## src/rtl/hilo_mult_controller_pkg.sv

```systemverilog
// Shared CPU definitions for the HI/LO multiply sequencer.
package hilo_mult_controller_pkg;

    // EX-stage op codes accepted by the HI/LO controller
    localparam logic [1:0] OP_MULT  = 2'b00;
    localparam logic [1:0] OP_MULTU = 2'b01;
    localparam logic [1:0] OP_MTHI  = 2'b10;
    localparam logic [1:0] OP_MTLO  = 2'b11;

    // Counter is wide enough for MUL_CYCLES-1 with MUL_CYCLES up to 16
    localparam int CNT_W = 4;

    typedef enum logic {
        ST_IDLE = 1'b0,
        ST_RUN  = 1'b1
    } state_t;

endpackage

```

## src/rtl/multiplier_unit.sv

```systemverilog
// Combinational 32x32 -> 64 multiplier. The controller holds its inputs
// stable for a fixed number of cycles, so this is a timed multicycle path.
module multiplier_unit (
    input  logic        enable,
    input  logic        rst,
    input  logic        is_signed,
    input  logic [31:0] a,
    input  logic [31:0] b,
    output logic [63:0] product
);

    logic [63:0] a_ext;
    logic [63:0] b_ext;

    // Sign- or zero-extend to 64 bits; the low 64 bits of the wide product
    // are then correct for both signed and unsigned operation.
    always_comb begin
        a_ext   = {{32{is_signed & a[31]}}, a};
        b_ext   = {{32{is_signed & b[31]}}, b};
        product = (enable && !rst) ? (a_ext * b_ext) : 64'd0;
    end

endmodule

```

## src/rtl/hilo_mult_controller.sv

```systemverilog
// Multicycle multiply sequencer and owner of the HI/LO registers.
module hilo_mult_controller
    import hilo_mult_controller_pkg::*;
#(
    parameter int MUL_CYCLES = 4
) (
    input  logic        clock_signal,
    input  logic        reset_signal_n,
    input  logic        op_valid,
    input  logic [1:0]  op_code,
    input  logic [31:0] operand_a,
    input  logic [31:0] operand_b,
    input  logic        flush,
    output logic        busy,
    output logic        done,
    output logic [31:0] hi_out,
    output logic [31:0] lo_out
);

    state_t             state, state_nxt;
    logic [CNT_W-1:0]   cnt, cnt_nxt;
    logic [31:0]        opa, opa_nxt;
    logic [31:0]        opb, opb_nxt;
    logic               sgn, sgn_nxt;
    logic [31:0]        hi, hi_nxt;
    logic [31:0]        lo, lo_nxt;
    logic               done_q, done_nxt;
    logic               accept;
    logic [63:0]        product;

    // Operands come only from the latched registers so they stay stable
    // for the whole RUN window regardless of what EX does meanwhile.
    multiplier_unit u_mul (
        .enable    (state == ST_RUN),
        .rst       (~reset_signal_n),
        .is_signed (sgn),
        .a         (opa),
        .b         (opb),
        .product   (product)
    );

    assign busy   = (state == ST_RUN);
    assign done   = done_q;
    assign hi_out = hi;
    assign lo_out = lo;
    assign accept = op_valid && !busy && !flush;

    // State, counter, operand and HI/LO registers
    always_ff @(posedge clock_signal or negedge reset_signal_n) begin
        if (!reset_signal_n) begin
            state  <= ST_IDLE;
            cnt    <= '0;
            opa    <= '0;
            opb    <= '0;
            sgn    <= 1'b0;
            hi     <= '0;
            lo     <= '0;
            done_q <= 1'b0;
        end else begin
            state  <= state_nxt;
            cnt    <= cnt_nxt;
            opa    <= opa_nxt;
            opb    <= opb_nxt;
            sgn    <= sgn_nxt;
            hi     <= hi_nxt;
            lo     <= lo_nxt;
            done_q <= done_nxt;
        end
    end

    // Next-state: accept in IDLE, count down in RUN, commit on cnt == 0
    // unless a flush arrives in the same cycle (flush wins).
    always_comb begin
        state_nxt = state;
        cnt_nxt   = cnt;
        opa_nxt   = opa;
        opb_nxt   = opb;
        sgn_nxt   = sgn;
        hi_nxt    = hi;
        lo_nxt    = lo;
        done_nxt  = 1'b0;
        case (state)
            ST_IDLE: begin
                if (accept) begin
                    case (op_code)
                        OP_MULT, OP_MULTU: begin
                            opa_nxt   = operand_a;
                            opb_nxt   = operand_b;
                            sgn_nxt   = (op_code == OP_MULT);
                            cnt_nxt   = CNT_W'(MUL_CYCLES - 1);
                            state_nxt = ST_RUN;
                        end
                        OP_MTHI: hi_nxt = operand_a;
                        default: lo_nxt = operand_a;
                    endcase
                end
            end
            default: begin
                if (flush) begin
                    state_nxt = ST_IDLE;
                end else if (cnt == '0) begin
                    hi_nxt    = product[63:32];
                    lo_nxt    = product[31:0];
                    done_nxt  = 1'b1;
                    state_nxt = ST_IDLE;
                end else begin
                    cnt_nxt = cnt - 1'b1;
                end
            end
        endcase
    end

endmodule

```

## config.mk

```make
export PLATFORM = ihp-sg13g2
export DESIGN_NAME = hilo_mult_controller
export DESIGN_NICKNAME = d
export VERILOG_FILES = /design/src/rtl/hilo_mult_controller_pkg.sv /design/src/rtl/multiplier_unit.sv /design/src/rtl/hilo_mult_controller.sv
export SDC_FILE = /design/constraint.sdc
export NUM_CORES = 2
export LEC_CHECK = 0
export ABC_AREA = 1
export BUFFER_PORTS_ARGS = -buffer_cell sg13g2_buf_2
export CAP_MARGIN = 0
export CORE_ASPECT_RATIO = 2
export CORE_MARGIN = 20
export CORE_UTILIZATION = 40
export CTS_CLUSTER_SIZE = 8
export DETAILED_ROUTE_END_ITERATION = 6
export HOLD_SLACK_MARGIN = 0.15
export SYNTH_ARGS = -nofsm -noshare
export SYNTH_HDL_FRONTEND = slang
export SYNTH_SLANG_ARGS = --single-unit
export TNS_END_PERCENT = 30
```

## constraint.sdc

```tcl
create_clock -name clock_signal -period 15.2 [get_ports clock_signal]
set_input_delay 0.76 -clock clock_signal [delete_from_list [all_inputs] [get_ports clock_signal]]
set_output_delay 0.76 -clock clock_signal [all_outputs]
set_load 0.02 [all_outputs]
```

==> results.toml <==
[timing]
fmax_mhz = 151
whs_ns = 0.268
fin_setup_tns_ns = 0
finalCritPeriodShare_pct = 43.5
rsz0062_at_grt = "false"
period_minus_slack_ns = 6.60
worstMarginPinSlew_ns = 0.590
finalSetupViolations = 0
finalClockSkew_ns = 0.0892
drv_fanout = 1
maxSlewHeadroom_pct = 76.5
finalHoldViolations = 0
maxSlewViolCount = 0

[status]
violations = "design-rule violations, max-fanout violations"
outcome = "finished, violations left"

[grt]
grt_pass1_wl_um = 364000
overflow = 0
grt_max_degree = 17
antenna_found_initial = 0
grt_pass1_vias = 47200
grt_usage_pct = 12.1

[drt]
routed_wl_um = 257000
vias = 54100
dr.pass1.iters = 7
drtIter0Drc = 4542
drc = 2
wl_per_cell_um = 29.5
ant_nets = 0
vias_per_cell = 6.22

[placed_design]
gp_congestion = 0.571
dpl_cell_area_sq_um = 89400
port_buffers = 135
dpl.hpwl_um = 227000

[worst_setup_path]
r2r-end = "hi_out[30]"
regToRegStartpoint = "opa[6]"
arrival_ns = 6.87
criticalPathCategory = "reg -> reg"
rr_worst_depth = 56
max_stage_delay_ns = 0.49
end_kind = "flip-flop"
worst-path-max-fanout = 8
cpMostUsedCell = "nand2_2"
startpoint_type = "flip-flop"
cp.required_ns = 15.47
rrSetupSlack_ns = 8.60
slowest_stage = "dfrbpq_1"

[synth]
synth_fp_nets = 8630
synth_cells = 8560
ys_types = 36
ys_ff_latch = 135
seq_area_frac_synth_pct = 7.32
netlist_area_sq_um = 90300
ys.flop_type = "dfrbpq_1"
yosys_warnings = 1
avgSynthCellArea_sq_um = 10.6

[min_path]
hold_path.class = "reg -> reg"
hold_end = "done"
whs_path_depth = 1
hold_path_startpoint = "cnt[3]"

[cts]
hold_buffers = 0
htree_num_levels = 5
clockRootBuffer = "buf_16"
postCtsSetupBuffers = 0
cts_sinks = 135
cts_inserted_buffers = 49
ctsLongestPathBuffers = 3
path_clk_slew_ns = 0.02
clk_latency_ns = 0.40
cts_tree = "built"
post_cts_resized = 0

[floorplanning]
die-area_sq_um = 268000
tap_cells = 0
rows = 177
die_x_um = 376
start_util_pct = 40.2
die_h_um = 712
core_sq_um = 224000
io_pins = 136

[layout]
drive_above_1_share_pct = 5.59
fillers = 15100
finalNetCount = 8771
utilization_pct = 40.8
area_growth_syn_to_layout_pct = 1.48
final_cell_area_sq_um = 91700
antenna_cells = 0
multi_input_area_sq_um = 73700
regArea_sq_um = 6610

[flow_run]
cap_violations = 0
[Yosys cell counts (34+ instances only)]
| library cell | count | share of area (%) |
|---|---|---|
| o21ai_1 | 284 | 2.9 |
| buf_8 | 34 | 0.89 |
| nor2b_1 | 160 | 1.6 |
| a21o_1 | 281 | 4.0 |
| buf_2 | 104 | 1.0 |
| nand2_1 | 1505 | 12 |
| nand4_1 | 34 | 0.41 |
| xor2_1 | 1249 | 20 |
| nand3_1 | 240 | 2.4 |
| buf_1 | 261 | 2.1 |
| nor2_1 | 700 | 5.6 |
| inv_1 | 846 | 5.1 |
| nand2b_1 | 287 | 2.9 |
| xnor2_1 | 794 | 13 |
| and2_1 | 348 | 3.5 |
| nand2_2 | 225 | 2.7 |
| dfrbpq_1 | 135 | 7.3 |
| buf_4 | 37 | 0.59 |
| a22oi_1 | 140 | 1.7 |
| a21oi_1 | 715 | 7.2 |
[metal layers]
metal / vias up / track usage, % / wire [um]
Metal5: - / 0 / 89
Metal4: 29 / 4.84 / 46500
Metal3: 3244 / 12.6 / 75600
Metal2: 24000 / 33.9 / 134000
Metal1: 26900 / - / -
[kinds of logic (layout without fill, tap and decap cells)]
logic type,after synthesis,in the layout,share of synthesized area (%)
simple gates,3595,3595,32.5
xor+xnor,2043,2043,32.8
compound gates,1435,1435,15.9
buf+inv,1331,1477,11.0
flops,135,135,7.32
mux,21,21,0.422
[sequential cells by signal (all words and copies together) (netlist names)]
name,count
opb,32
busy,1
cnt,4
hi_out,32
opa,32
sgn,1
done,1
lo_out,32
[how the worst max path moves through the flow]
| stage | slack (ns) | start | depth (start not counted) | to |
|---|---|---|---|---|
| global placement | 8.58 | opa[2] | 57 | hi_out[30] |
| detailed placement | 8.58 | opa[1] | 58 | hi_out[30] |
| global route | 7.81 | opa[1] | 61 | hi_out[31] |
| CTS | 8.56 | opa[1] | 58 | hi_out[30] |
| finish | 8.60 | opa[6] | 56 | hi_out[30] |
| floorplan | 10.07 | opb[8] | 72 | hi_out[31] |
[layout make-up]
type	count	share of cell area (%)
Clock buffer	49	2.42
Clock inverter	7	0.0416
Inverter	873	5.26
Multi-Input combinational cell	7094	80.5
Sequential cell	135	7.22
Timing Repair Buffer	548	4.61
[worst max-delay path, delay by kind of cell (launching register included)]
kind / cells / cell delay (ns)
compound gates: 3 / 0.29
xor+xnor: 14 / 2.78
buf+inv: 5 / 0.99
flops: 1 / 0.49
simple gates: 34 / 1.88
[cells in the final DEF, fill, tap and decap left out, types with 49 or more instances in the layout]
cell      Yosys  final
buf_1       261    413
a21oi_1     715    715
nand3_1     240    240
xnor2_1     794    794
nand2_2     225    225
buf_16       21     49
nand2_1    1505   1505
a22oi_1     140    140
o21ai_1     284    284
nand2b_1    287    287
inv_1       846    853
and2_1      348    348
xor2_1     1249   1249
nor2_1      700    700
a21o_1      281    281
dfrbpq_1    135    135
buf_2       104    135
nor2b_1     160    160
[stage by stage]
step                std cells  worst slack, ns
finish                   8706             8.60
global route             8706             7.81
CTS                      8706             8.56
detailed placement       8650             8.58
global placement         8650             8.58
floorplan                8560            10.07
Power is left out: the tool's default activity adds up to more than one toggle a clock period on the data nets, which glitch-free logic cannot reach.
